This design was run with modified .lib files in place of the original ASAP7 PDK's. Gate delays, capacitances and power were changed (see the excerpt below), so these are not the results of the original ASAP7. The PDK's .lef, .gds and wire RC files are unchanged.

==> config.mk <==
export PLATFORM = asap7
export DESIGN_NAME = matmul_scratchpad_flat
export DESIGN_NICKNAME = d
export VERILOG_FILES = /design/src/rtl/matmul_scratchpad_pkg.sv /design/src/rtl/matmul_scratchpad_if.sv /design/src/rtl/matmul_sp_reader.sv /design/src/rtl/matmul_scratchpad.sv /design/src/flat_wrapper.sv
export SDC_FILE = /design/constraint.sdc
export NUM_CORES = 1
export LEC_CHECK = 0
export BUFFER_PORTS_ARGS = -buffer_cell BUFx3_ASAP7_75t_R
export CELL_PAD_IN_SITES_DETAIL_PLACEMENT = 1
export CELL_PAD_IN_SITES_GLOBAL_PLACEMENT = 1
export CORE_AREA = 1 1 25.2 30.2
export CORNER = TC
export DETAILED_ROUTE_END_ITERATION = 12
export DIE_AREA = 0 0 26.2 31.2
export PLACE_DENSITY = 0.58
export SLEW_MARGIN = 20
export SYNTH_ARGS = -nofsm -noshare
export SYNTH_HDL_FRONTEND = slang
export SYNTH_HIERARCHICAL = 1
export SYNTH_MINIMUM_KEEP_SIZE = 0
export SYNTH_SLANG_ARGS = --single-unit
export TC_NLDM_LIB_FILES = /design/modified/asap7sc7p5t_AO_RVT_TT_nldm_211120.lib /design/modified/asap7sc7p5t_INVBUF_RVT_TT_nldm_220122.lib /design/modified/asap7sc7p5t_OA_RVT_TT_nldm_211120.lib /design/modified/asap7sc7p5t_SIMPLE_RVT_TT_nldm_211120.lib /design/modified/asap7sc7p5t_SEQ_RVT_TT_nldm_220123.lib
==> constraint.sdc <==
# times in ps, capacitances in fF
create_clock -name clk_i -period 395 [get_ports clk_i]
set_input_delay 79 -clock clk_i [delete_from_list [all_inputs] [get_ports clk_i]]
set_output_delay 79 -clock clk_i [all_outputs]
set_load 1 [all_outputs]
==> src/rtl/matmul_scratchpad_pkg.sv <==
// Shared definitions for the matmul result scratchpad: operand codes, read FSM
// states and the geometry helpers used to size storage and address fields.
package matmul_scratchpad_pkg;

    localparam logic [4:0] OP_A = 5'b00100;
    localparam logic [4:0] OP_B = 5'b01000;
    localparam logic [4:0] OP_C = 5'b10000;

    typedef enum logic [1:0] {
        RD_IDLE,
        RD_STREAM,
        RD_HOLD
    } rd_state_e;

    function automatic int unsigned max_dim(int unsigned bus_w, int unsigned data_w);
        return bus_w / data_w;
    endfunction

    function automatic int unsigned nelem(int unsigned bus_w, int unsigned data_w);
        return max_dim(bus_w, data_w) * max_dim(bus_w, data_w);
    endfunction

    function automatic int unsigned idx_width(int unsigned bus_w, int unsigned data_w);
        int unsigned w;
        w = 2 * $clog2(max_dim(bus_w, data_w));
        return (w == 0) ? 1 : w;
    endfunction

    function automatic int unsigned bank_width(int unsigned ntargets);
        return (ntargets > 1) ? $clog2(ntargets) : 1;
    endfunction

endpackage

==> src/rtl/matmul_scratchpad_if.sv <==
// Write/read bundle between the matmul calc stage (master) and the result
// scratchpad (slave).
interface matmul_scratchpad_if
    import matmul_scratchpad_pkg::*;
#(
    parameter int unsigned BUS_WIDTH   = 16,
    parameter int unsigned ADDR_WIDTH  = 32,
    parameter int unsigned SP_NTARGETS = 4
);
    localparam int unsigned BW = bank_width(SP_NTARGETS);

    logic                   wr_en_i;
    logic [ADDR_WIDTH-1:0]  wr_addr_i;
    logic [BUS_WIDTH-1:0]   wr_data_i;
    logic                   wr_done_i;
    logic [BW-1:0]          wr_bank_i;
    logic [BUS_WIDTH-1:0]   flags_i;
    logic                   rd_start_i;
    logic [BW-1:0]          rd_bank_i;
    logic [BUS_WIDTH-1:0]   rd_data_o;
    logic                   rd_valid_o;
    logic [BUS_WIDTH-1:0]   rd_flags_o;
    logic [SP_NTARGETS-1:0] bank_valid_o;
    logic                   done_o;
    logic                   err_o;

    modport master (
        output wr_en_i, wr_addr_i, wr_data_i, wr_done_i, wr_bank_i, flags_i,
               rd_start_i, rd_bank_i,
        input  rd_data_o, rd_valid_o, rd_flags_o, bank_valid_o, done_o, err_o
    );

    modport slave (
        input  wr_en_i, wr_addr_i, wr_data_i, wr_done_i, wr_bank_i, flags_i,
               rd_start_i, rd_bank_i,
        output rd_data_o, rd_valid_o, rd_flags_o, bank_valid_o, done_o, err_o
    );

endinterface

==> src/rtl/matmul_sp_reader.sv <==
// Read-stream FSM: presents NELEM elements of the selected bank, one per cycle,
// on a registered data output, then holds zero until the request drops.
module matmul_sp_reader
    import matmul_scratchpad_pkg::*;
#(
    parameter int unsigned BUS_WIDTH = 16,
    parameter int unsigned NELEM     = 4,
    parameter int unsigned IW        = 2
) (
    input  logic                 clk_i,
    input  logic                 rst_ni,
    input  logic                 rd_start_i,
    input  logic [BUS_WIDTH-1:0] rd_elem_i,
    output logic [IW-1:0]        rd_idx_o,
    output logic [BUS_WIDTH-1:0] rd_data_o,
    output logic                 rd_valid_o,
    output logic                 last_o
);
    localparam logic [IW-1:0] LAST_IDX = IW'(NELEM - 1);

    rd_state_e            state_q, state_d;
    logic [IW-1:0]        cnt_q, cnt_d;
    logic [BUS_WIDTH-1:0] data_d;

    always_ff @(posedge clk_i or negedge rst_ni) begin
        if (!rst_ni) begin
            state_q   <= RD_IDLE;
            cnt_q     <= '0;
            rd_data_o <= '0;
        end else begin
            state_q   <= state_d;
            cnt_q     <= cnt_d;
            rd_data_o <= data_d;
        end
    end

    always_comb begin
        state_d = state_q;
        case (state_q)
            RD_IDLE:   if (rd_start_i) state_d = (NELEM == 1) ? RD_HOLD : RD_STREAM;
            RD_STREAM: if (!rd_start_i) state_d = RD_IDLE;
                       else if (cnt_q == LAST_IDX) state_d = RD_HOLD;
            RD_HOLD:   if (!rd_start_i) state_d = RD_IDLE;
            default:   state_d = RD_IDLE;
        endcase
    end

    // cnt_q is the index currently on rd_data_o; rd_idx_o selects the next one.
    always_comb begin
        rd_idx_o   = '0;
        cnt_d      = '0;
        data_d     = rd_elem_i;
        rd_valid_o = 1'b0;
        last_o     = 1'b0;
        case (state_q)
            RD_IDLE: begin
                rd_valid_o = rd_start_i & rst_ni;
                if (rd_start_i) begin
                    if (NELEM == 1) begin
                        last_o = 1'b1;
                        data_d = '0;
                    end else begin
                        rd_idx_o = IW'(1);
                        cnt_d    = IW'(1);
                    end
                end
            end
            RD_STREAM: begin
                rd_valid_o = 1'b1;
                if (rd_start_i) begin
                    if (cnt_q == LAST_IDX) begin
                        last_o = 1'b1;
                        data_d = '0;
                    end else begin
                        rd_idx_o = cnt_q + IW'(1);
                        cnt_d    = cnt_q + IW'(1);
                    end
                end
            end
            RD_HOLD: if (rd_start_i) data_d = '0;
            default: data_d = '0;
        endcase
    end

endmodule

==> src/rtl/matmul_scratchpad.sv <==
// Banked result scratchpad for the matmul calc stage: C-element write decode,
// per-bank storage and commit bits, consume-once read streaming.
// Optional per-bank flag storage is enabled by defining MATMUL_SP_FLAGS_EN.
module matmul_scratchpad
    import matmul_scratchpad_pkg::*;
#(
    parameter int unsigned DATA_WIDTH  = 8,
    parameter int unsigned BUS_WIDTH   = 16,
    parameter int unsigned ADDR_WIDTH  = 32,
    parameter int unsigned SP_NTARGETS = 4
) (
    input  logic               clk_i,
    input  logic               rst_ni,
    matmul_scratchpad_if.slave sp
);
    localparam int unsigned NELEM = nelem(BUS_WIDTH, DATA_WIDTH);
    localparam int unsigned IW    = idx_width(BUS_WIDTH, DATA_WIDTH);
    localparam int unsigned BW    = bank_width(SP_NTARGETS);

    logic [BUS_WIDTH-1:0]   mem [SP_NTARGETS][NELEM];
    logic [SP_NTARGETS-1:0] bank_valid_q;
    logic                   done_q, err_q;
    logic [IW-1:0]          wr_idx, rd_idx;
    logic                   idx_ok, wr_ok;
    logic [BUS_WIDTH-1:0]   rd_elem, rd_data;
    logic                   rd_valid, rd_last;

    assign wr_idx = sp.wr_addr_i[5 +: IW];

    if ((1 << IW) > NELEM) begin : g_idx_chk
        assign idx_ok = (int'(wr_idx) < int'(NELEM));
    end else begin : g_idx_full
        assign idx_ok = 1'b1;
    end

    assign wr_ok = sp.wr_en_i && (sp.wr_addr_i[4:0] == OP_C) && idx_ok;

    always_ff @(posedge clk_i or negedge rst_ni) begin
        if (!rst_ni) begin
            for (int unsigned b = 0; b < SP_NTARGETS; b++)
                for (int unsigned e = 0; e < NELEM; e++)
                    mem[b][e] <= '0;
            bank_valid_q <= '0;
            done_q       <= 1'b0;
            err_q        <= 1'b0;
        end else begin
            if (wr_ok)
                mem[sp.wr_bank_i][wr_idx] <= sp.wr_data_i;
            if (sp.wr_en_i && !wr_ok)
                err_q <= 1'b1;
            done_q <= sp.wr_done_i;
            // A commit to a bank outranks the consume-once clear of that bank.
            for (int unsigned b = 0; b < SP_NTARGETS; b++) begin
                if (sp.wr_done_i && (sp.wr_bank_i == BW'(b)))
                    bank_valid_q[b] <= 1'b1;
                else if (rd_last && (sp.rd_bank_i == BW'(b)))
                    bank_valid_q[b] <= 1'b0;
            end
        end
    end

    assign rd_elem = bank_valid_q[sp.rd_bank_i] ? mem[sp.rd_bank_i][rd_idx] : '0;

    matmul_sp_reader #(
        .BUS_WIDTH (BUS_WIDTH),
        .NELEM     (NELEM),
        .IW        (IW)
    ) u_reader (
        .clk_i      (clk_i),
        .rst_ni     (rst_ni),
        .rd_start_i (sp.rd_start_i),
        .rd_elem_i  (rd_elem),
        .rd_idx_o   (rd_idx),
        .rd_data_o  (rd_data),
        .rd_valid_o (rd_valid),
        .last_o     (rd_last)
    );

`ifdef MATMUL_SP_FLAGS_EN
    logic [BUS_WIDTH-1:0] flags_q [SP_NTARGETS];
    logic [BUS_WIDTH-1:0] rd_flags_q;

    always_ff @(posedge clk_i or negedge rst_ni) begin
        if (!rst_ni) begin
            for (int unsigned b = 0; b < SP_NTARGETS; b++)
                flags_q[b] <= '0;
            rd_flags_q <= '0;
        end else begin
            if (sp.wr_done_i)
                flags_q[sp.wr_bank_i] <= sp.flags_i;
            rd_flags_q <= flags_q[sp.rd_bank_i];
        end
    end

    assign sp.rd_flags_o = rd_flags_q;
`else
    logic unused_flags;
    assign unused_flags  = ^sp.flags_i;
    assign sp.rd_flags_o = '0;
`endif

    if (ADDR_WIDTH > 5 + IW) begin : g_addr_hi
        logic unused_addr_hi;
        assign unused_addr_hi = ^sp.wr_addr_i[ADDR_WIDTH-1:5+IW];
    end

    assign sp.rd_data_o    = rd_data;
    assign sp.rd_valid_o   = rd_valid;
    assign sp.bank_valid_o = bank_valid_q;
    assign sp.done_o       = done_q;
    assign sp.err_o        = err_q;

endmodule

==> src/flat_wrapper.sv <==
// flat-port wrapper written by rule: the top's interface ports become plain ports
module matmul_scratchpad_flat import matmul_scratchpad_pkg::*;
#(
    parameter int unsigned DATA_WIDTH  = 8,
    parameter int unsigned BUS_WIDTH   = 16,
    parameter int unsigned ADDR_WIDTH  = 32,
    parameter int unsigned SP_NTARGETS = 4
)
  (clk_i, rst_ni, sp_wr_en_i, sp_wr_addr_i, sp_wr_data_i, sp_wr_done_i, sp_wr_bank_i, sp_flags_i, sp_rd_start_i, sp_rd_bank_i, sp_rd_data_o, sp_rd_valid_o, sp_rd_flags_o, sp_bank_valid_o, sp_done_o, sp_err_o);
  matmul_scratchpad_if #(.BUS_WIDTH(BUS_WIDTH), .ADDR_WIDTH(ADDR_WIDTH), .SP_NTARGETS(SP_NTARGETS)) sp_i ();
  input  logic clk_i;
  input  logic rst_ni;
  input wire logic [$bits(sp_i.wr_en_i)-1:0] sp_wr_en_i;
  input wire logic [$bits(sp_i.wr_addr_i)-1:0] sp_wr_addr_i;
  input wire logic [$bits(sp_i.wr_data_i)-1:0] sp_wr_data_i;
  input wire logic [$bits(sp_i.wr_done_i)-1:0] sp_wr_done_i;
  input wire logic [$bits(sp_i.wr_bank_i)-1:0] sp_wr_bank_i;
  input wire logic [$bits(sp_i.flags_i)-1:0] sp_flags_i;
  input wire logic [$bits(sp_i.rd_start_i)-1:0] sp_rd_start_i;
  input wire logic [$bits(sp_i.rd_bank_i)-1:0] sp_rd_bank_i;
  output wire logic [$bits(sp_i.rd_data_o)-1:0] sp_rd_data_o;
  output wire logic [$bits(sp_i.rd_valid_o)-1:0] sp_rd_valid_o;
  output wire logic [$bits(sp_i.rd_flags_o)-1:0] sp_rd_flags_o;
  output wire logic [$bits(sp_i.bank_valid_o)-1:0] sp_bank_valid_o;
  output wire logic [$bits(sp_i.done_o)-1:0] sp_done_o;
  output wire logic [$bits(sp_i.err_o)-1:0] sp_err_o;
  assign sp_i.wr_en_i = sp_wr_en_i;
  assign sp_i.wr_addr_i = sp_wr_addr_i;
  assign sp_i.wr_data_i = sp_wr_data_i;
  assign sp_i.wr_done_i = sp_wr_done_i;
  assign sp_i.wr_bank_i = sp_wr_bank_i;
  assign sp_i.flags_i = sp_flags_i;
  assign sp_i.rd_start_i = sp_rd_start_i;
  assign sp_i.rd_bank_i = sp_rd_bank_i;
  assign sp_rd_data_o = sp_i.rd_data_o;
  assign sp_rd_valid_o = sp_i.rd_valid_o;
  assign sp_rd_flags_o = sp_i.rd_flags_o;
  assign sp_bank_valid_o = sp_i.bank_valid_o;
  assign sp_done_o = sp_i.done_o;
  assign sp_err_o = sp_i.err_o;
  matmul_scratchpad #(.DATA_WIDTH(DATA_WIDTH), .BUS_WIDTH(BUS_WIDTH), .ADDR_WIDTH(ADDR_WIDTH), .SP_NTARGETS(SP_NTARGETS)) u_core (.clk_i(clk_i), .rst_ni(rst_ni), .sp(sp_i));
endmodule
==> asap7_excerpts/config.mk <==
# Excerpt of asap7/config.mk
# A value set with ?= is a default, which the design's own settings replace.
export DONT_USE_CELLS          = *x1p*_ASAP7* *xp*_ASAP7*
export DONT_USE_CELLS          += SDF* ICG*
export MIN_ROUTING_LAYER       ?= M2
export MIN_CLK_ROUTING_LAYER   ?= M4
export MAX_ROUTING_LAYER       ?= M7
==> asap7_excerpts/tech.lef <==
# Excerpt of asap7/lef/asap7_tech_1x_201209.lef
LAYER M1
  TYPE ROUTING ;
  DIRECTION VERTICAL ;
  PITCH 0.036 ;
  WIDTH 0.018 ;
END M1
LAYER M2
  TYPE ROUTING ;
  DIRECTION HORIZONTAL ;
  WIDTH 0.018 ;
  PITCH 0.045 0.036 ;
END M2
LAYER M3
  TYPE ROUTING ;
  DIRECTION VERTICAL ;
  PITCH 0.036 ;
  WIDTH 0.018 ;
END M3
LAYER M4
  TYPE ROUTING ;
  DIRECTION HORIZONTAL ;
  PITCH 0.048 ;
  WIDTH 0.024 ;
END M4
LAYER M5
  TYPE ROUTING ;
  DIRECTION VERTICAL ;
  PITCH 0.048 ;
  WIDTH 0.024 ;
END M5
LAYER M6
  TYPE ROUTING ;
  DIRECTION HORIZONTAL ;
  PITCH 0.064 ;
  WIDTH 0.032 ;
END M6
LAYER M7
  TYPE ROUTING ;
  DIRECTION VERTICAL ;
  PITCH 0.064 ;
  WIDTH 0.032 ;
  TYPE ROUTING ;
  DIRECTION VERTICAL ;
END M7
# Excerpt of asap7/lef/asap7sc7p5t_28_R_1x_220121a.lef
SITE asap7sc7p5t
  CLASS CORE ;
  SIZE 0.054 BY 0.270 ;
END asap7sc7p5t
==> asap7_excerpts/setRC.tcl <==
# Excerpt of asap7/setRC.tcl
# Resistance in kohm and capacitance in fF, per um of wire. Final timing uses extracted values instead.
set_layer_rc -layer M2 -resistance 4.62311E-02 -capacitance 1.84542E-01
set_layer_rc -layer M3 -resistance 3.63251E-02 -capacitance 1.53955E-01
set_layer_rc -layer M4 -resistance 2.03083E-02 -capacitance 1.89434E-01
set_layer_rc -layer M5 -resistance 1.93005E-02 -capacitance 1.71593E-01
set_layer_rc -layer M6 -resistance 1.18619E-02 -capacitance 1.76146E-01
set_layer_rc -layer M7 -resistance 1.25311E-02 -capacitance 1.47030E-01
set_wire_rc -signal -resistance 3.23151E-02 -capacitance 1.73323E-01
set_wire_rc -clock -resistance 5.13971E-02 -capacitance 1.44549E-01
==> asap7_excerpts/modified/cells.lib <==
/* Modified .lib (not the original ASAP7 values) */
/* An excerpt, not the whole library; the values are the modified ones that the flow read. It holds,
   for a selection of cell families, the type with the most total area after synthesis (run 1). Some
   cells of the worst setup path after layout (run 1) are included. Some of that path's arcs have
   their delay table, with only the index points near the path's slews and loads. Of an arc's
   conditions, only those that set its delay on the path are kept. Further tables are examples, with
   their first few index points only. Units and nominal conditions, the same in each file, are given
   once. Everything else is left out. */
/* /design/modified/asap7sc7p5t_AO_RVT_TT_nldm_211120.lib (modified) */
library (asap7sc7p5t_AO_RVT_TT_nldm_211120) {
  delay_model : table_lookup;
  capacitive_load_unit (1,ff);
  leakage_power_unit : "1pW";
  time_unit : "1ps";
  voltage_unit : "1V";
  nom_voltage : 0.7;
  lu_table_template (delay_template_7x7_x1) {
    variable_1 : input_net_transition;
    variable_2 : total_output_net_capacitance;
  }
  cell (AO21x1_ASAP7_75t_R) {
    area : 0.08748;
    leakage_power () {
      value : 195.346;
    }
    pin (Y) {
      direction : output;
      function : "(A1 * A2) + (B)";
    }
    pin (A1) {
      direction : input;
      capacitance : 0.428139;
    }
    pin (A2) {
      direction : input;
      capacitance : 0.438915;
    }
    pin (B) {
      direction : input;
      capacitance : 0.439467;
    }
  }
  cell (AOI211x1_ASAP7_75t_R) {
    area : 0.17496;
    pin (Y) {
      direction : output;
      function : "(!A1 * !B * !C) + (!A2 * !B * !C)";
      timing () {
        related_pin : "B";
        timing_sense : negative_unate;
        timing_type : combinational;
        when : "(!A1 * A2 * !C)";
        cell_rise (delay_template_7x7_x1) {
          index_1 ("5, 10, 20, 40");
          index_2 ("0.72, 1.44");
          values ( \
            "10.7538, 14.2742", \
            "11.7903, 15.3335", \
            "13.8551, 17.4378", \
            "16.7609, 21.055" \
          );
        }
      }
    }
    pin (A1) {
      direction : input;
      capacitance : 0.632441;
    }
    pin (A2) {
      direction : input;
      capacitance : 0.696895;
    }
    pin (B) {
      direction : input;
      capacitance : 0.678117;
    }
    pin (C) {
      direction : input;
      capacitance : 0.742426;
    }
  }
}
/* /design/modified/asap7sc7p5t_INVBUF_RVT_TT_nldm_220122.lib (modified) */
library (asap7sc7p5t_INVBUF_RVT_TT_nldm_211120) {
  lu_table_template (delay_template_7x7_x1) {
    variable_1 : input_net_transition;
    variable_2 : total_output_net_capacitance;
  }
  cell (BUFx2_ASAP7_75t_R) {
    area : 0.0729;
    leakage_power () {
      value : 173.261;
    }
    pin (Y) {
      direction : output;
      function : "A";
    }
    pin (A) {
      direction : input;
      capacitance : 0.491537;
    }
  }
  cell (BUFx6f_ASAP7_75t_R) {
    area : 0.1458;
    pin (Y) {
      direction : output;
      function : "A";
      timing () {
        related_pin : "A";
        timing_sense : positive_unate;
        timing_type : combinational;
        cell_rise (delay_template_7x7_x1) {
          index_1 ("20, 40, 80, 160");
          index_2 ("23.04, 46.08");
          values ( \
            "41.8614, 60.702", \
            "48.138, 67.019", \
            "56.676, 75.6025", \
            "68.2006, 87.0372" \
          );
        }
      }
    }
    pin (A) {
      direction : input;
      capacitance : 1.10664;
    }
  }
  cell (INVx1_ASAP7_75t_R) {
    area : 0.04374;
    leakage_power () {
      value : 131.99;
    }
    pin (Y) {
      direction : output;
      function : "!A";
      timing () {
        related_pin : "A";
        timing_sense : negative_unate;
        timing_type : combinational;
        cell_rise (delay_template_7x7_x1) {
          index_1 ("5, 10, 20");
          index_2 ("0.72, 1.44, 2.88");
          values ( \
            "8.9793, 12.7936, 20.2481", \
            "11.3092, 15.1007, 22.5068", \
            "15.0712, 19.8492, 27.514" \
          );
        }
      }
    }
    pin (A) {
      direction : input;
      capacitance : 0.719116;
    }
  }
}
/* /design/modified/asap7sc7p5t_OA_RVT_TT_nldm_211120.lib (modified) */
library (asap7sc7p5t_OA_RVT_TT_nldm_211120) {
  lu_table_template (delay_template_7x7_x1) {
    variable_1 : input_net_transition;
    variable_2 : total_output_net_capacitance;
  }
  power_lut_template (power_template_7x7_x1) {
    variable_1 : input_transition_time;
    variable_2 : total_output_net_capacitance;
  }
  cell (OA21x2_ASAP7_75t_R) {
    area : 0.10206;
    leakage_power () {
      value : 311.188;
    }
    pin (Y) {
      direction : output;
      function : "(A1 * B) + (A2 * B)";
      timing () {
        related_pin : "A1";
        timing_sense : positive_unate;
        timing_type : combinational;
        cell_rise (delay_template_7x7_x1) {
          index_1 ("5, 10, 20");
          index_2 ("1.44, 2.88");
          values ( \
            "25.0315, 29.4081", \
            "26.8364, 31.21", \
            "30.7648, 35.072" \
          );
        }
      }
      internal_power () {
        related_pin : "B";
        when : "(!A1 * A2)";
        rise_power (power_template_7x7_x1) {
          index_1 ("5, 10, 20");
          index_2 ("1.44, 2.88");
          values ( \
            "0.217973, 0.228506", \
            "0.213326, 0.223542", \
            "0.208074, 0.212804" \
          );
        }
      }
    }
    pin (A1) {
      direction : input;
      capacitance : 0.615699;
    }
    pin (A2) {
      direction : input;
      capacitance : 0.649229;
    }
    pin (B) {
      direction : input;
      capacitance : 0.635646;
    }
  }
}
/* /design/modified/asap7sc7p5t_SIMPLE_RVT_TT_nldm_211120.lib (modified) */
library (asap7sc7p5t_SIMPLE_RVT_TT_nldm_211120) {
  lu_table_template (delay_template_7x7_x1) {
    variable_1 : input_net_transition;
    variable_2 : total_output_net_capacitance;
  }
  power_lut_template (power_template_7x7_x1) {
    variable_1 : input_transition_time;
    variable_2 : total_output_net_capacitance;
  }
  cell (AND2x2_ASAP7_75t_R) {
    area : 0.08748;
    leakage_power () {
      value : 191.726;
    }
    pin (Y) {
      direction : output;
      function : "(A * B)";
      timing () {
        related_pin : "A";
        timing_sense : positive_unate;
        timing_type : combinational;
        cell_rise (delay_template_7x7_x1) {
          index_1 ("10, 20");
          index_2 ("1.44, 2.88");
          values ( \
            "16.0504, 18.828", \
            "17.8454, 20.6182" \
          );
        }
      }
    }
    pin (A) {
      direction : input;
      capacitance : 0.488159;
    }
    pin (B) {
      direction : input;
      capacitance : 0.531585;
    }
  }
  cell (NAND2x1_ASAP7_75t_R) {
    area : 0.08748;
    leakage_power () {
      value : 155.1;
    }
    pin (Y) {
      direction : output;
      function : "(!A) + (!B)";
      timing () {
        related_pin : "A";
        timing_sense : negative_unate;
        timing_type : combinational;
        cell_rise (delay_template_7x7_x1) {
          index_1 ("5, 10, 20");
          index_2 ("0.72, 1.44");
          values ( \
            "10.9997, 14.1418", \
            "12.818, 16.0632", \
            "16.6957, 19.8798" \
          );
        }
      }
      internal_power () {
        related_pin : "B";
        rise_power (power_template_7x7_x1) {
          index_1 ("5, 10, 20");
          index_2 ("0.72, 1.44");
          values ( \
            "0.193895, 0.201608", \
            "0.186267, 0.19231", \
            "0.178721, 0.183319" \
          );
        }
      }
    }
    pin (A) {
      direction : input;
      capacitance : 1.109;
    }
    pin (B) {
      direction : input;
      capacitance : 1.10917;
    }
  }
  cell (NOR2x1_ASAP7_75t_R) {
    area : 0.08748;
    leakage_power () {
      value : 115.709;
    }
    pin (Y) {
      direction : output;
      function : "(!A * !B)";
      timing () {
        related_pin : "B";
        timing_sense : negative_unate;
        timing_type : combinational;
        cell_fall (delay_template_7x7_x1) {
          index_1 ("40, 80");
          index_2 ("2.88, 5.76, 11.52");
          values ( \
            "25.6802, 35.6659, 53.967", \
            "34.4023, 47.7285, 68.3224" \
          );
        }
      }
    }
    pin (A) {
      direction : input;
      capacitance : 1.00136;
    }
    pin (B) {
      direction : input;
      capacitance : 1.01718;
    }
  }
  cell (OR3x1_ASAP7_75t_R) {
    area : 0.08748;
    leakage_power () {
      value : 229.185;
    }
    pin (Y) {
      direction : output;
      function : "(A) + (B) + (C)";
      timing () {
        related_pin : "A";
        timing_sense : positive_unate;
        timing_type : combinational;
        cell_rise (delay_template_7x7_x1) {
          index_1 ("5, 10, 20");
          index_2 ("0.72, 1.44");
          values ( \
            "17.4292, 21.4382", \
            "19.6243, 23.6257", \
            "23.3906, 27.4017" \
          );
        }
      }
    }
    pin (A) {
      direction : input;
      capacitance : 0.561934;
    }
    pin (B) {
      direction : input;
      capacitance : 0.525409;
    }
    pin (C) {
      direction : input;
      capacitance : 0.525681;
    }
  }
  cell (TIEHIx1_ASAP7_75t_R) {
    area : 0.04374;
    leakage_power () {
      value : 1.85889;
    }
    pin (H) {
      direction : output;
      function : "1";
    }
  }
  cell (XOR2x2_ASAP7_75t_R) {
    area : 0.16038;
    leakage_power () {
      value : 370.907;
    }
    pin (Y) {
      direction : output;
      function : "(A * !B) + (!A * B)";
      timing () {
        related_pin : "A";
        timing_sense : positive_unate;
        timing_type : combinational;
        when : "!B";
        cell_rise (delay_template_7x7_x1) {
          index_1 ("5, 10, 20");
          index_2 ("1.44, 2.88, 5.76");
          values ( \
            "22.1734, 25.9339, 32.3788", \
            "23.3346, 27.0925, 33.5373", \
            "25.4876, 29.2281, 35.6504" \
          );
        }
      }
    }
    pin (A) {
      direction : input;
      capacitance : 0.801128;
    }
    pin (B) {
      direction : input;
      capacitance : 0.845667;
    }
  }
}
/* /design/modified/asap7sc7p5t_SEQ_RVT_TT_nldm_220123.lib (modified) */
library (asap7sc7p5t_SEQ_RVT_TT_nldm_220123) {
  lu_table_template (delay_template_7x7) {
    variable_1 : input_net_transition;
    variable_2 : total_output_net_capacitance;
  }
  power_lut_template (passive_power_template_7x1) {
    variable_1 : input_transition_time;
  }
  cell (DFFASRHQNx1_ASAP7_75t_R) {
    area : 0.37908;
    leakage_power () {
      value : 692.532;
    }
    pin (QN) {
      direction : output;
      function : "IQN";
      timing () {
        related_pin : "CLK";
        timing_sense : non_unate;
        timing_type : rising_edge;
        cell_rise (delay_template_7x7) {
          index_1 ("10, 20");
          index_2 ("2.88, 5.76");
          values ( \
            "69.3996, 84.0719", \
            "72.8977, 87.5649" \
          );
        }
      }
    }
    pin (CLK) {
      direction : input;
      capacitance : 0.518447;
      internal_power () {
        when : "(!D * !RESETN * !SETN * !QN)";
        rise_power (passive_power_template_7x1) {
          index_1 ("5, 10, 20");
          values ( \
            "0.301726, 0.298442, 0.292928" \
          );
        }
      }
    }
    pin (D) {
      direction : input;
      capacitance : 0.62908;
    }
    pin (RESETN) {
      direction : input;
      capacitance : 0.828565;
    }
    pin (SETN) {
      direction : input;
      capacitance : 1.20898;
    }
    ff (IQN,IQNN) {
      clear : "!SETN";
      clocked_on : "CLK";
      next_state : "!D";
      preset : "!RESETN";
    }
  }
}
Results with the modified .lib:
* Yosys cells after proc, flatten, opt, wreduce, memory -nomap -nowiden
Cells that the tools add are included.
** Storage, ports and cells
- Register bits :: 282
- Output and inout port bits :: 39
- Word-level logic and storage cells :: 111
** Cells by class
- Add/subtract/negate cells :: 1
- Magnitude comparators :: 7
- Equal/unequal tests :: 13
- Mux-type cells :: 39
- Bitwise logic cells :: 5
- Reductions and logical operators :: 21
** Operators with widths (count)
- $bwmux W256 :: 1
- $mux W64 :: 3
- $bmux W64 S2 :: 1
- $demux W64 S2 :: 1
- $mux W16 :: 7
- $pmux W16 S3 :: 1
- $bmux W16 S2 :: 1
- $demux W16 S2 :: 1
- $mux W1 :: 13
- $eq A2 B2 Y1 const B :: 6
- $ge A3 B3 Y1 const B :: 4
- $logic_and A1 B1 Y1 :: 12
- $mux W2 :: 6
- $not A2 Y3 :: 4
- $reduce_bool A2 Y1 :: 4
- $eq A2 B1 Y1 const B :: 3
- $logic_not A2 Y1 :: 3
- $lt A3 B1 Y1 const B :: 2
- $pmux W2 S3 :: 1
- $eq A5 B5 Y1 const B :: 1
- $ne A2 B2 Y1 const B :: 2
- $pmux W2 S2 :: 1
- $lt A2 B3 Y1 const B :: 1
- $ne A3 B3 Y1 const B :: 1
- 6 further kinds :: 6

* Depth between registers and ports, before layout
Gate-level depths: netlist (run 1).
- Word-level depth :: 12
- Depth in mapped cells :: 9
- Gate-level depth less buffers :: 8

* Modules after synthesis
The synthesis (run 1) kept the hierarchy.
** Modules (own cells, without submodules)
- matmul_scratchpad :: instances 1, cells each 1303, area an instance 196.947 um^2
- matmul_sp_reader :: instances 1, cells each 70, area an instance 11.591 um^2

* Least setup slack after synthesis (run 1)
No wires, ideal clock.
- Path type :: input-to-reg
- Start point :: input sp_wr_addr_i[1]
- End point :: register u_core/mem[211] in the netlist's numbering
- Library setup time :: 20.9 ps
- Data arrival time :: 360.1 ps
- Data required time :: 374.1 ps
- Path slack :: 14.0 ps
- Stages :: 8
- Path through :: OR4x1 -> OR4x1 -> BUFx3 -> OR3x1 -> BUFx6f -> BUFx6f -> NAND2x1 -> OA21x2
** On the way
- Longest elaborated chain between the ends :: 2
** Ends and longest elaborated chain
- from (decl) :: line flat_wrapper.sv:14 : input wire logic [$bits(sp_i.wr_addr_i)-1:0] sp_wr_addr_i;
- $eq A5 B5 Y1 :: line matmul_scratchpad.sv:36 : assign wr_ok = sp.wr_en_i && (sp.wr_addr_i[4:0] == OP_C) && idx_ok;
- $logic_and A1 B1 Y1 :: line matmul_scratchpad.sv:36
- to (signal, indexed assignment) :: line matmul_scratchpad.sv:48 : mem[sp.wr_bank_i][wr_idx] <= sp.wr_data_i;
- to (decl) :: line matmul_scratchpad.sv:20 : logic [BUS_WIDTH-1:0] mem [SP_NTARGETS][NELEM];
Every way passes these cells.
A chain may end at the register's enable or synchronous reset.

* Worst setup path after layout (run 1)
- Start point :: register u_core.u_reader.state_q[0]
- End point :: register u_core.u_reader.rd_data_o[5]
** On the way
- Longest elaborated chain between the ends :: 10
- Elaborated cells on any way between the ends :: 13
- Classes of those cells :: eq/ne (2); mux (9); bitwise (1); reduce/logical (1)
** Ends and longest elaborated chain
- from (decl) :: line matmul_sp_reader.sv:21 : rd_state_e state_q, state_d;
- from (signal assigned) :: line matmul_sp_reader.sv:31 : state_q <= state_d;
- $eq A2 B1 Y1 or $logic_not A2 Y1 (tied branches) :: line matmul_sp_reader.sv:55 : case (state_q)
- $pmux W2 S2 (*) :: line matmul_sp_reader.sv:55
- via u_core.rd_idx[0] :: line matmul_scratchpad.sv:23 : logic [IW-1:0] wr_idx, rd_idx;
- $not A2 Y3 (implied by the code) (*) :: line matmul_scratchpad.sv:62 : assign rd_elem = bank_valid_q[sp.rd_bank_i] ? mem[sp.rd_bank_i][rd_idx] : '0;
- $bmux W16 S2 (*) :: line matmul_scratchpad.sv:62
- $mux W16 (implied by the code) (*) (2 in series) :: line matmul_scratchpad.sv:62
- $mux W16 (*) :: line matmul_scratchpad.sv:62
- via u_core.rd_elem[5] :: line matmul_scratchpad.sv:25 : logic [BUS_WIDTH-1:0] rd_elem, rd_data;
- $mux W16 :: line matmul_sp_reader.sv:71 : if (cnt_q == LAST_IDX) begin
- $mux W16 :: line matmul_sp_reader.sv:70 : if (rd_start_i) begin
- $pmux W16 S3 (*) :: line matmul_sp_reader.sv:55
- via u_core.u_reader.data_d[5] :: line matmul_sp_reader.sv:23 : logic [BUS_WIDTH-1:0] data_d;
- to (signal assigned) :: line matmul_sp_reader.sv:33 : rd_data_o <= data_d;
- to (decl) :: line matmul_sp_reader.sv:15 : output logic [BUS_WIDTH-1:0] rd_data_o,
The timed path passes the listed nets; every way through them passes the cells marked *. The select of a mux whose other input is x is not followed.

* Cells and area after synthesis (run 1), for the excerpt's cell types
** Cells by type
- DFFASRHQNx1 :: count 282, total area 106.901 um^2
- NAND2x1 :: count 227, total area 19.858 um^2
- OA21x2 :: count 181, total area 18.473 um^2
- AO21x1 :: count 144, total area 12.597 um^2
- BUFx2 :: count 128, total area 9.331 um^2
- AND2x2 :: count 85, total area 7.436 um^2
- NOR2x1 :: count 79, total area 6.911 um^2
- INVx1 :: count 53, total area 2.318 um^2
- OR3x1 :: count 18, total area 1.575 um^2
- AOI211x1 :: count 5, total area 0.875 um^2
- BUFx6f :: count 6, total area 0.875 um^2
- XOR2x2 :: count 1, total area 0.160 um^2
- TIEHIx1 :: count 2, total area 0.087 um^2
- other types (24) :: count 162, total area 21.141 um^2
- total :: count 1373, total area 208.538 um^2

* Cell delays on the worst setup path of the routed design (run 1)
Loads are pin plus wire capacitance. Wire resistance can move a delay away from a plain table lookup.
** Start of the path
- Path type :: reg-to-reg
- Clock arrival at the launching flip-flop :: 106.2 ps
** Arc by arc
- DFFASRHQNx1 :: timing arc CLK -> QN, transitions rise -> rise, input wire delay 0.0 ps, slew at the input 18.2 ps, load 4.30 fF, arc delay 79.1 ps, output arrival 185.3 ps
- OA211x2 :: timing arc A2 -> Y, transitions rise -> rise, input wire delay 0.6 ps, slew at the input 55.5 ps, load 9.12 fF, arc delay 65.7 ps, output arrival 251.6 ps
- BUFx6f :: timing arc A -> Y, transitions rise -> rise, input wire delay 2.5 ps, slew at the input 61.2 ps, load 30.83 fF, arc delay 53.3 ps, output arrival 307.4 ps
- NOR2x1 :: timing arc B -> Y, transitions rise -> fall, input wire delay 8.6 ps, slew at the input 72.1 ps, load 5.45 fF, arc delay 43.1 ps, output arrival 359.2 ps
- AO22x1 :: timing arc B2 -> Y, transitions fall -> fall, input wire delay 2.0 ps, slew at the input 53.5 ps, load 0.89 fF, arc delay 31.6 ps, output arrival 392.9 ps
- AOI211x1 :: timing arc B -> Y, transitions fall -> rise, input wire delay 0.1 ps, slew at the input 10.9 ps, load 0.66 fF, arc delay 11.7 ps, output arrival 404.7 ps
- OA21x2 :: timing arc A1 -> Y, transitions rise -> rise, input wire delay 0.0 ps, slew at the input 19.3 ps, load 1.46 fF, arc delay 30.5 ps, output arrival 435.2 ps
- AND2x2 :: timing arc A -> Y, transitions rise -> rise, input wire delay 0.3 ps, slew at the input 15.5 ps, load 0.77 fF, arc delay 15.7 ps, output arrival 451.3 ps
** End of the path
- Data arrival time :: 451.3 ps
- Data required time :: 482.0 ps
- Path slack :: 30.7 ps

Results with the modified .lib:
==> qor.json, run 1 <==
{
  "nFillCells": 3786,
  "cts_buffers": 19,
  "cpMaxStageDelayCell": "DFFASRHQNx1_ASAP7_75t_R",
  "die_width_um": 26.2,
  "routed_wire_length_per_instance_um": 2.95,
  "skew_ps": 9.10,
  "first_global_vias": 13000,
  "crit_start_category": "register",
  "critical_path_data_arrival_time_ps": 451,
  "timing.final.hold_violations": 0,
  "r2r_cells": 7,
  "power.net_switching_mw": 0.498,
  "port-buffer-count": 54,
  "power.density_cell_area_mw_per_mm2": 7770,
  "clock-root-buffer": "BUFx8_ASAP7_75t_R",
  "cts_buffer_depth": 3,
  "finalSetupViolations": 0,
  "worstSetupEndpointType": "register",
  "synthArstFlopShare_pct": 100,
  "finalCriticalPeriod_ps": 364,
  "routed-wl-m3_mm": 2.89,
  "cts.repair_timing.setup_buffer_count": 0,
  "total_power_mw": 1.85,
  "final.setup.tns_ps": 0,
  "holdPathStages": 2,
  "route.detailed.vias_per_inst": 7.49,
  "critical_path.startpoint": "u_core/u_reader/state_q[0]",
  "critical_path.max_stage_delay_ps": 79,
  "synth_simple_gate_area_share_pct": 18.3,
  "die-height_um": 31.2,
  "worst_min_delay_path_category": "input port to register",
  "global_route.overflow_total": 0,
  "antenna-diode-count": 0,
  "core_area_um2": 697,
  "run_status": "complete, no violations",
  "maxSlewHeadroom_pct": 26.3,
  "finalCritPeriodShare_pct": 92.2,
  "vias": 14300,
  "crit_reg_reg_endpoint": "u_core/u_reader/rd_data_o[5]",
  "h_tree_depth": 1,
  "reg2reg_slack_ps": 31,
  "syn-cell-area_um2": 209,
  "power.combinational.fraction_pct": 14.4,
  "synth-adder-area-share_pct": 0,
  "synthesis.yosys.warnings": 34,
  "drtIter0Drc": 299,
  "layout-area-overhead-vs-synth_pct": 14.1,
  "ant_nets": 0,
  "tightestPinTransition_ps": 236,
  "max_cap_check_violation_count": 0,
  "vdd_ir_drop_max_mv": 3.36,
  "report.final.slew_viol_count": 0,
  "initial_utilization_pct": 29.9,
  "path_clk_slew_ps": 20,
  "final_wirelength_mm": 5.62,
  "drt-pass1-iter-count": 3,
  "share_clk_of_total_power_pct": 37.3,
  "path_cells": "OA211x2 -> BUFx6f -> NOR2x1 -> AO22x1 -> AOI211x1 -> OA21x2 -> AND2x2",
  "worstHoldEndpoint": "u_core/mem[95]",
  "detail_route.drc_violations": 0,
  "total_routing_resource_utilization_after_global_routing_pct": 8.21,
  "achievable-frequency_mhz": 2750,
  "worstReg2RegStart": "u_core/u_reader/state_q[0]",
  "worstPathMaxFanout": 27,
  "synth_compound_area_share_pct": 23.4,
  "placement_rows": 107,
  "worst_path_dominant_cell_family": "compound AO/OA/AOI/OAI gates",
  "p_int_mw": 1.35,
  "synth_comb_area_leader": "compound AO/OA/AOI/OAI gates",
  "ys_dominant_reg_cell": "DFFASRHQNx1_ASAP7_75t_R",
  "fin_nets": 1749,
  "cts_sinks": 282,
  "synth_cell_types": 37,
  "yosysSeqAreaShare_pct": 51.3,
  "switching_fraction_pct": 26.9,
  "dr_wl_m4_um": 346,
  "seqPwrFrac_pct": 48.4,
  "utilization_pct": 34.1,
  "synth.ff_latch_count": 282,
  "floorplan.io_pins": 112,
  "m2Wirelength_mm": 2.30,
  "gpl.final_weighted_congestion": 0.545,
  "dp_hpwl_mm": 3.68,
  "critical_path_class": "register to register",
  "cp_num_buf_inv": 1,
  "holdCritStartpoint": "sp_wr_data_i[15]",
  "postSynthAreaPerCell_um2": 0.152,
  "clk_latency_ps": 109,
  "post_synth_xor_area_fraction_pct": 0.0769,
  "critical_path_required_ps": 482,
  "drive_above_1_share_pct": 30.5,
  "grt_pass1_wl_mm": 8.25,
  "p_leak_nw": 362,
  "tritoncts": "done",
  "grt_max_degree": 83,
  "post_synth_inst_count": 1373,
  "rsz0062_at_grt": "false",
  "die_footprint_um2": 817
}
## per-layer routing
layer / share of wire, % / global-route usage [%] / vias up
M1: - / - / 4914
M6: 0 / 0 / 0
M3: 52 / 17.7 / 613
M4: 6.2 / 1.12 / 57
M5: 1.4 / 1.00 / 0
M7: 0 / 0 / -
M2: 41 / 19.9 / 8670
## stage by stage
step                      cells  worst slack (ps)  hold slack [ps]  cell area (um^2)
after CTS                  1900              31.5             3.77               237
final                      1902              30.7             9.43               238
after global placement     1861             -19.4             61.4               230
after detailed placement   1861             -21.3             61.7               230
after global routing       1902              18.8             2.51               238
after floorplan            1668              14.0             57.0               221
## cells by family (layout without fill, tap and decap cells)
family                 count (synthesis)  in the layout
buffers and inverters                207            227
XOR/XNOR                               1              1
AND/OR/NAND/NOR                      434            434
flip-flops                           282            282
other                                  3            298
AO/OA/AOI/OAI                        446            446
## sequential cells by signal (all words and copies together), names as in the netlist
| signal | flops |
|---|---|
| u_core/mem | 256 |
| u_core/u_reader/rd_data_o | 16 |
| u_core/sp.bank_valid_o | 4 |
| u_core/u_reader/cnt_q | 2 |
| u_core/u_reader/state_q | 2 |
| u_core/sp.done_o | 1 |
| u_core/sp.err_o | 1 |
## how the worst max path moves through the flow
| stage | to | slack (ps) | cells after the start |
|---|---|---|---|
| after global routing | u_core/u_reader/rd_data_o[5] | 19 | 7 |
| after floorplan | u_core/mem[211] | 14 | 8 |
| final | u_core/u_reader/rd_data_o[5] | 31 | 7 |
| after CTS | u_core/u_reader/rd_data_o[5] | 31 | 7 |
| after detailed placement | u_core/mem[252] | -21 | 7 |
| after global placement | u_core/mem[252] | -19 | 7 |
## power groups by stage
stage | Combinational (mW) | Clock [mW] | Sequential (mW)
final | 0.266 | 0.689 | 0.895
after global routing | 0.280 | 0.724 | 0.896
after CTS | 0.265 | 0.702 | 0.896
after detailed placement | 0.263 | 0 | 0.919
after global placement | 0.262 | 0 | 0.919
after floorplan | 0.194 | 0 | 0.916
## Yosys cell counts (17+ instances only)
cell                     number  share of area [%]
INVx1_ASAP7_75t_R            53                1.1
OA211x2_ASAP7_75t_R          20                1.1
BUFx2_ASAP7_75t_R           128                4.5
OR3x1_ASAP7_75t_R            18               0.76
OA222x2_ASAP7_75t_R          32                2.7
OAI22x1_ASAP7_75t_R          21                1.5
OA21x2_ASAP7_75t_R          181                8.9
AND2x2_ASAP7_75t_R           85                3.6
NAND2x1_ASAP7_75t_R         227                9.5
DFFASRHQNx1_ASAP7_75t_R     282                 51
BUFx3_ASAP7_75t_R            17               0.71
AO21x1_ASAP7_75t_R          144                6.0
NOR2x1_ASAP7_75t_R           79                3.3
## layout make-up
| cell class | count | area (um^2) | share of cell area (%) |
|---|---|---|---|
| Multi-Input combinational cell | 881 | 87.1 | 36.6 |
| Clock buffer | 26 | 6.55 | 2.75 |
| Tie cell | 298 | 13.0 | 5.48 |
| Timing Repair Buffer | 140 | 15.2 | 6.39 |
| Inverter | 54 | 2.39 | 1.01 |
| Sequential cell | 282 | 107 | 44.9 |
| Tap cell | 214 | 6.24 | 2.62 |
| Clock inverter | 7 | 0.496 | 0.208 |
## cells in the final DEF (no fill, tap or decap), types with 20 or more instances in the layout
| cell | count |
|---|---|
| BUFx3_ASAP7_75t_R | 89 |
| INVx1_ASAP7_75t_R | 52 |
| OA222x2_ASAP7_75t_R | 32 |
| DFFASRHQNx1_ASAP7_75t_R | 282 |
| TIEHIx1_ASAP7_75t_R | 282 |
| NOR2x1_ASAP7_75t_R | 79 |
| BUFx6f_ASAP7_75t_R | 46 |
| AND2x2_ASAP7_75t_R | 85 |
| OA211x2_ASAP7_75t_R | 20 |
| OAI22x1_ASAP7_75t_R | 21 |
| NAND2x1_ASAP7_75t_R | 227 |
| OA21x2_ASAP7_75t_R | 181 |
| AO21x1_ASAP7_75t_R | 144 |
## timing repair
action | in CTS | in global routing
hold buffers | 6 | 0
hold endpoints to repair | 35 | 0
resized for setup | 0 | 0
Power figures use the tool's default switching activity.
==> run 2: changes to the inputs <==
--- a/config.mk
+++ b/config.mk
@@ -12,7 +12,7 @@
 export CORNER = TC
 export DETAILED_ROUTE_END_ITERATION = 12
 export DIE_AREA = 0 0 26.2 31.2
-export PLACE_DENSITY = 0.58
+export PLACE_DENSITY_LB_ADDON = 0.1
 export SLEW_MARGIN = 20
 export SYNTH_ARGS = -nofsm -noshare
 export SYNTH_HDL_FRONTEND = slang
Results with the modified .lib:
==> qor.json, run 2 (synthesized netlist as in run 1, its figures left out) <==
{
  "achievable-frequency": {"value": 2780, "unit": "MHz", "change": "was 2750 MHz"},
  "ant_nets": {"value": 0, "change": "unchanged"},
  "path_clk_slew": {"value": 20, "unit": "ps", "change": "about the same"},
  "finalCriticalPeriod": {"value": 360, "unit": "ps", "change": "was 364 ps"},
  "skew": {"value": 10.2, "unit": "ps", "change": "was 9.10 ps"},
  "max_cap_check_violation_count": {"value": 0, "change": "unchanged"},
  "tritoncts": {"value": "done", "change": "unchanged"},
  "layout-area-overhead-vs-synth": {"value": 14.5, "unit": "%", "change": "was 14.1%"},
  "vdd_ir_drop_max": {"value": 3.04, "unit": "mV", "change": "was 3.36 mV"},
  "first_global_vias": {"value": 12900, "change": "was 13,000"},
  "antenna-diode-count": {"value": 0, "change": "unchanged"},
  "gpl.final_weighted_congestion": {"value": 0.538, "change": "was 0.545"},
  "power.density_cell_area": {"value": 7980, "unit": "mW/mm^2", "change": "was 7770 mW/mm^2"},
  "m2Wirelength": {"value": 2.59, "unit": "mm", "change": "was 2.30 mm"},
  "report.final.slew_viol_count": {"value": 0, "change": "unchanged"},
  "clk_latency": {"value": 113, "unit": "ps", "change": "was 109 ps"},
  "initial_utilization": {"value": 29.9, "unit": "%", "change": "unchanged"},
  "placement_rows": {"value": 107, "change": "unchanged"},
  "fin_nets": {"value": 1752, "change": "was 1,749"},
  "drive_above_1_share": {"value": 30.6, "unit": "%", "change": "was 30.5%"},
  "largest_reg_flops": {"value": 256, "change": "unchanged"},
  "cts_buffer_depth": {"value": 3, "change": "unchanged"},
  "final_wirelength": {"value": 5.93, "unit": "mm", "change": "was 5.62 mm"},
  "highest_layer": {"value": "M5", "change": "unchanged"},
  "finalSetupViolations": {"value": 0, "change": "unchanged"},
  "finalCritPeriodShare": {"value": 91.2, "unit": "%", "change": "was 92.2%"},
  "critical_path_required": {"value": 484, "unit": "ps", "change": "was 482 ps"},
  "maxSlewHeadroom": {"value": 48.2, "unit": "%", "change": "was 26.3%"},
  "worstPathMaxFanout": {"value": 16, "change": "was 27"},
  "routed_wire_length_per_instance": {"value": 3.11, "unit": "um", "change": "was 2.95 um"},
  "nFillCells": {"value": 3754, "change": "was 3,786"},
  "number_of_cells_after_detailed_placement": {"value": 1862, "change": "was 1,861"},
  "regArea": {"value": 107, "unit": "um^2", "change": "unchanged"},
  "die_footprint": {"value": 817, "unit": "um^2", "change": "unchanged"},
  "critical_path_data_arrival_time": {"value": 449, "unit": "ps", "change": "was 451 ps"},
  "clock-root-buffer": {"value": "BUFx8_ASAP7_75t_R", "change": "unchanged"},
  "route.detailed.vias_per_inst": {"value": 7.45, "change": "was 7.49"},
  "worst_min_delay_path_category": {"value": "input port to register", "change": "unchanged"},
  "path_cells": {"value": "OA211x2 -> INVx1 -> BUFx6f -> OA211x2 -> AOI22x1 -> AO32x1 -> AND2x2", "change": "was OA211x2 -> BUFx6f -> NOR2x1 -> AO22x1 -> AOI211x1 -> OA21x2 -> AND2x2"},
  "total_routing_resource_utilization_after_global_routing": {"value": 8.66, "unit": "%", "change": "was 8.21%"},
  "placement.setup.worst_slack": {"value": -20.6, "unit": "ps", "change": "was -21.3 ps"},
  "global_route.overflow_total": {"value": 0, "change": "unchanged"},
  "fin_cells": {"value": 1905, "change": "was 1,902"},
  "layout.cells.most_common_list": {"value": "DFFASRHQNx1_ASAP7_75t_R, TIEHIx1_ASAP7_75t_R, NAND2x1_ASAP7_75t_R", "change": "unchanged"},
  "floorplan.io_pins": {"value": 112, "change": "unchanged"},
  "crit_start_category": {"value": "register", "change": "unchanged"},
  "vias": {"value": 14200, "change": "was 14,300"},
  "cts_resized": {"value": 0, "change": "unchanged"},
  "layout_setup_ws": {"value": 34.8, "unit": "ps", "change": "was 30.7 ps"},
  "worstSetupEndpointType": {"value": "register", "change": "unchanged"},
  "rsz0062_at_grt": {"value": "false", "change": "unchanged"},
  "critical_path.max_stage_delay": {"value": 80, "unit": "ps", "change": "was 79 ps"},
  "largest_register": {"value": "u_core/mem", "change": "unchanged"},
  "routed-wl-m3": {"value": 2.97, "unit": "mm", "change": "was 2.89 mm"},
  "total_power": {"value": 1.90, "unit": "mW", "change": "was 1.85 mW"},
  "h_tree_depth": {"value": 1, "change": "unchanged"},
  "dp_hpwl": {"value": 3.89, "unit": "mm", "change": "was 3.68 mm"},
  "cpMaxStageDelayCell": {"value": "DFFASRHQNx1_ASAP7_75t_R", "change": "unchanged"},
  "grt_pass1_wl": {"value": 8.57, "unit": "mm", "change": "was 8.25 mm"},
  "tightestPinTransition": {"value": 166, "unit": "ps", "change": "was 236 ps"},
  "multi_input_area": {"value": 87.1, "unit": "um^2", "change": "unchanged"},
  "cts_sinks": {"value": 282, "change": "unchanged"},
  "drtIter0Drc": {"value": 265, "change": "was 299"},
  "dr_wl_m4": {"value": 291, "unit": "um", "change": "was 346 um"},
  "run_status": {"value": "complete, no violations", "change": "unchanged"},
  "cp_num_buf_inv": {"value": 2, "change": "was 1"},
  "drt-pass1-iter-count": {"value": 3, "change": "unchanged"},
  "cts_buffers": {"value": 20, "change": "was 19"},
  "detail_route.drc_violations": {"value": 0, "change": "unchanged"},
  "port-buffer-count": {"value": 54, "change": "unchanged"},
  "die_width": {"value": 26.2, "unit": "um", "change": "unchanged"},
  "grt_max_degree": {"value": 70, "change": "was 83"},
  "die-height": {"value": 31.2, "unit": "um", "change": "unchanged"},
  "core_area": {"value": 697, "unit": "um^2", "change": "unchanged"},
  "critical_path_class": {"value": "register to register", "change": "unchanged"},
  "worst_path_dominant_cell_family": {"value": "compound AO/OA/AOI/OAI gates", "change": "unchanged"},
  "utilization": {"value": 34.2, "unit": "%", "change": "was 34.1%"},
  "timing.final.hold_violations": {"value": 0, "change": "unchanged"},
  "p_leak": {"value": 363, "unit": "nW", "change": "was 362 nW"},
  "cpMostUsedCell": "OA211x2_ASAP7_75t_R"
}
-- run 2: changes by cell type in the layout (fill, tap and decap cells not counted) --
| cell | delta |
|---|---|
| BUFx2_ASAP7_75t_R | +3 |
| INVx4_ASAP7_75t_R | -1 |
| INVx5_ASAP7_75t_R | +1 |
| INVx3_ASAP7_75t_R | -4 |
| BUFx6f_ASAP7_75t_R | +8 |
| BUFx4_ASAP7_75t_R | +5 |
| BUFx3_ASAP7_75t_R | -8 |
| INVx2_ASAP7_75t_R | -1 |
-- run 2: cell type report --
class	instances	share of cell area [%]
clock inverter	2	0.0672
tie	298	5.46
multi-input combinational	881	36.5
timing repair buffer	142	6.43
inverter	54	1.00
sequential	282	44.8
clock buffer	32	3.18
tap	214	2.61
-- run 2: stage by stage --
stage          setup TNS (ps)  cell area [um^2]  hold WS, ps
2_1_floorplan               0               221         57.0
3_3_place_gp             -830               230         61.7
5_1_grt                     0               239        0.338
3_5_place_dp            -1184               230         61.9
4_1_cts                     0               239        0.197
6_report                    0               239         5.45
-- run 2: layer usage --
layer / GRT usage, % / vias up
M1: - / 4920
M2: 21.8 / 8714
M3: 18.0 / 504
M4: 1.09 / 60
M5: 1.12 / 0
M6: 0 / 0
M7: 0 / -
-- run 2: final timing paths --
| path | depth (start not counted) | to | slack (ps) | startpoint |
|---|---|---|---|---|
| worst max-delay path | 7 | u_core/u_reader/rd_data_o[8] | 35 | u_core/u_reader/state_q[0] |
| worst max register to register | 7 | u_core/u_reader/rd_data_o[8] | 35 | u_core/u_reader/state_q[0] |
| min in group asynchronous | 3 | u_core/mem[119] | 29 | rst_ni |
| max in group asynchronous | 3 | u_core/mem[163] | 286 | rst_ni |
| worst min register to register | 1 | u_core/mem[158] | 61 | u_core/mem[158] |
| worst min-delay path | 2 | u_core/sp.bank_valid_o[1] | 5 | sp_wr_bank_i[0] |
-- run 2: timing repair --
item | CTS | global route
hold endpoints to repair | 19 | 1
setup buffers | 0 | 0
hold buffers | 8 | 1
-- run 2: power by group --
group / leakage [nW] / total [mW] / switching, mW / internal, mW
sequential: 137 / 0.895 / 0.0240 / 0.871
clock: 15.2 / 0.742 / 0.334 / 0.408
combinational: 211 / 0.267 / 0.146 / 0.121
==> run 3: changes to the inputs <==
--- a/config.mk
+++ b/config.mk
@@ -12,6 +12,7 @@
 export CORNER = TC
 export DETAILED_ROUTE_END_ITERATION = 12
 export DIE_AREA = 0 0 26.2 31.2
+export MAX_ROUTING_LAYER = M5
 export PLACE_DENSITY_LB_ADDON = 0.1
 export SLEW_MARGIN = 20
 export SYNTH_ARGS = -nofsm -noshare
Results with the modified .lib:
==> qor.json, run 3 (synthesized netlist as in run 1, its figures left out) <==
{
  "dp_hpwl": {"value": 3.87, "unit": "mm", "change": "was 3.89 mm"},
  "finalSetupViolations": {"value": 0, "change": "unchanged"},
  "grt_max_degree": {"value": 77, "change": "was 70"},
  "initial_utilization": {"value": 29.9, "unit": "%", "change": "unchanged"},
  "total_power": {"value": 1.90, "unit": "mW", "change": "about the same"},
  "critical_path_data_arrival_time": {"value": 280, "unit": "ps", "change": "was 449 ps"},
  "port-buffer-count": {"value": 54, "change": "unchanged"},
  "critical_path_class": {"value": "register to output port", "change": "was register to register"},
  "finalCritPeriodShare": {"value": 90.8, "unit": "%", "change": "was 91.2%"},
  "tritoncts": {"value": "done", "change": "unchanged"},
  "crit_start_category": {"value": "register", "change": "unchanged"},
  "antenna-diode-count": {"value": 0, "change": "unchanged"},
  "drive_above_1_share": {"value": 30.8, "unit": "%", "change": "was 30.6%"},
  "largest_reg_flops": {"value": 256, "change": "unchanged"},
  "die_width": {"value": 26.2, "unit": "um", "change": "unchanged"},
  "drt-pass1-iter-count": {"value": 4, "change": "was 3"},
  "max_cap_check_violation_count": {"value": 0, "change": "unchanged"},
  "layout.cells.most_common_list": {"value": "DFFASRHQNx1_ASAP7_75t_R, TIEHIx1_ASAP7_75t_R, NAND2x1_ASAP7_75t_R", "change": "unchanged"},
  "achievable-frequency": {"value": 2790, "unit": "MHz", "change": "was 2780 MHz"},
  "finalCriticalPeriod": {"value": 359, "unit": "ps", "change": "was 360 ps"},
  "core_area": {"value": 697, "unit": "um^2", "change": "unchanged"},
  "cts_buffers": {"value": 20, "change": "unchanged"},
  "h_tree_depth": {"value": 1, "change": "unchanged"},
  "crit_reg_reg_endpoint": {"value": "u_core/u_reader/rd_data_o[15]", "change": "was u_core/u_reader/rd_data_o[8]"},
  "total_routing_resource_utilization_after_global_routing": {"value": 11.1, "unit": "%", "change": "was 8.66%"},
  "skew": {"value": 9.37, "unit": "ps", "change": "was 10.2 ps"},
  "gpl.final_weighted_congestion": {"value": 0.584, "change": "was 0.538"},
  "cts_sinks": {"value": 282, "change": "unchanged"},
  "worstReg2RegStart": {"value": "u_core/u_reader/state_q[0]", "change": "unchanged"},
  "holdCritStartpoint": {"value": "sp_wr_data_i[10]", "change": "was sp_wr_bank_i[0]"},
  "worstSetupEndpointType": {"value": "output port", "change": "was register"},
  "first_global_vias": {"value": 12800, "change": "was 12,900"},
  "worstPathMaxFanout": {"value": 5, "change": "was 16"},
  "die-height": {"value": 31.2, "unit": "um", "change": "unchanged"},
  "worstHoldEndpoint": {"value": "u_core/mem[42]", "change": "was u_core/sp.bank_valid_o[1]"},
  "largest_register": {"value": "u_core/mem", "change": "unchanged"},
  "ant_nets": {"value": 0, "change": "unchanged"},
  "cts_buffer_depth": {"value": 3, "change": "unchanged"},
  "p_leak": {"value": 363, "unit": "nW", "change": "about the same"},
  "reg2reg_slack": {"value": 47, "unit": "ps", "change": "was 35 ps"},
  "placement_rows": {"value": 107, "change": "unchanged"},
  "r2r_cells": {"value": 8, "change": "was 7"},
  "number_of_cells_after_detailed_placement": {"value": 1866, "change": "was 1,862"},
  "path_clk_slew": {"value": 26, "unit": "ps", "change": "was 20 ps"},
  "fin_cells": {"value": 1910, "change": "was 1,905"},
  "final_wirelength": {"value": 5.85, "unit": "mm", "change": "was 5.93 mm"},
  "maxSlewHeadroom": {"value": 29.5, "unit": "%", "change": "was 48.2%"},
  "route.detailed.vias_per_inst": {"value": 7.32, "change": "was 7.45"},
  "drtIter0Drc": {"value": 303, "change": "was 265"},
  "worst_min_delay_path_category": {"value": "input port to register", "change": "unchanged"},
  "power.density_cell_area": {"value": 7970, "unit": "mW/mm^2", "change": "was 7980 mW/mm^2"},
  "routed_wire_length_per_instance": {"value": 3.06, "unit": "um", "change": "was 3.11 um"},
  "grt_pass1_wl": {"value": 8.46, "unit": "mm", "change": "was 8.57 mm"},
  "clock-root-buffer": {"value": "BUFx8_ASAP7_75t_R", "change": "unchanged"},
  "final.hold.worst_slack": {"value": 3.75, "unit": "ps", "change": "was 5.45 ps"},
  "clk_latency": {"value": 111, "unit": "ps", "change": "was 113 ps"},
  "vias": {"value": 14000, "change": "was 14,200"},
  "final.setup.tns": {"value": 0, "unit": "ps", "change": "unchanged"},
  "holdPathStages": {"value": 2, "change": "unchanged"},
  "timing.final.hold_violations": {"value": 0, "change": "unchanged"},
  "report.final.slew_viol_count": {"value": 0, "change": "unchanged"},
  "global_route.overflow_total": {"value": 0, "change": "unchanged"},
  "vdd_ir_drop_max": {"value": 3.33, "unit": "mV", "change": "was 3.04 mV"},
  "fin_nets": {"value": 1755, "change": "was 1,752"},
  "detail_route.drc_violations": {"value": 0, "change": "unchanged"},
  "tightestPinTransition": {"value": 226, "unit": "ps", "change": "was 166 ps"},
  "die_footprint": {"value": 817, "unit": "um^2", "change": "unchanged"},
  "run_status": {"value": "complete, no violations", "change": "unchanged"},
  "layout-area-overhead-vs-synth": {"value": 14.5, "unit": "%", "change": "unchanged"},
  "critical_path_required": {"value": 316, "unit": "ps", "change": "was 484 ps"},
  "floorplan.io_pins": {"value": 112, "change": "unchanged"},
  "critical_path.startpoint": {"value": "u_core/u_reader/state_q[0]", "change": "unchanged"},
  "rsz0062_at_grt": {"value": "false", "change": "unchanged"}
}
[run 3: stage by stage]
stage	worst slack (ps)	utilization (%)	cell area (um^2)
after global placement	-18.6	33.0	230
after global routing	22.7	34.2	239
after detailed placement	-19.6	33.0	230
after CTS	30.7	34.2	239
final	36.5	34.2	239
after floorplan	14.0	-	221
[run 3: routing by layer]
metal	vias to the layer above	share of wire [%]	routed length, um	track usage (%)
M7	-	0	0	-
M1	4928	-	-	-
M3	445	51	2970	18.2
M6	0	0	0	-
M2	8554	44	2560	21.0
M5	0	1.2	68	1.01
M4	53	4.2	247	1.14
[run 3: where the power goes]
part / switching (mW) / leakage [nW] / internal (mW) / total [mW]
combinational: 0.146 / 210 / 0.121 / 0.267
clock: 0.348 / 15.7 / 0.391 / 0.740
sequential: 0.0241 / 137 / 0.871 / 0.895
[run 3: cell type report]
| type | count | area [um^2] |
|---|---|---|
| Fill cell | 3776 | 459 |
| Sequential cell | 282 | 107 |
| Multi-Input combinational cell | 881 | 87.1 |
| Timing Repair Buffer | 145 | 15.1 |
| Tie cell | 298 | 13.0 |
| Clock buffer | 27 | 7.09 |
| Tap cell | 214 | 6.24 |
| Inverter | 54 | 2.39 |
| Clock inverter | 9 | 0.860 |
[run 3: worst max-delay path: stages (launching register included)]
cell	delay (ps)
DFFASRHQNx1_ASAP7_75t_R	83
INVx1_ASAP7_75t_R	34
AO21x1_ASAP7_75t_R	18
AND2x2_ASAP7_75t_R	15
BUFx3_ASAP7_75t_R	19
[run 3: worst max path at each step]
stage / depth (start not counted) / end
2_1_floorplan: 8 / u_core/mem[211]
3_3_place_gp: 7 / u_core/mem[198]
3_5_place_dp: 7 / u_core/mem[203]
4_1_cts: 4 / sp_rd_valid_o
5_1_grt: 4 / sp_rd_valid_o
6_report: 4 / sp_rd_valid_o
[run 3: timing repair]
item | CTS | global route
resized for setup | 0 | 0
hold buffers | 7 | 1
endpoints found under the hold margin | 25 | 1
setup buffers | 0 | 0
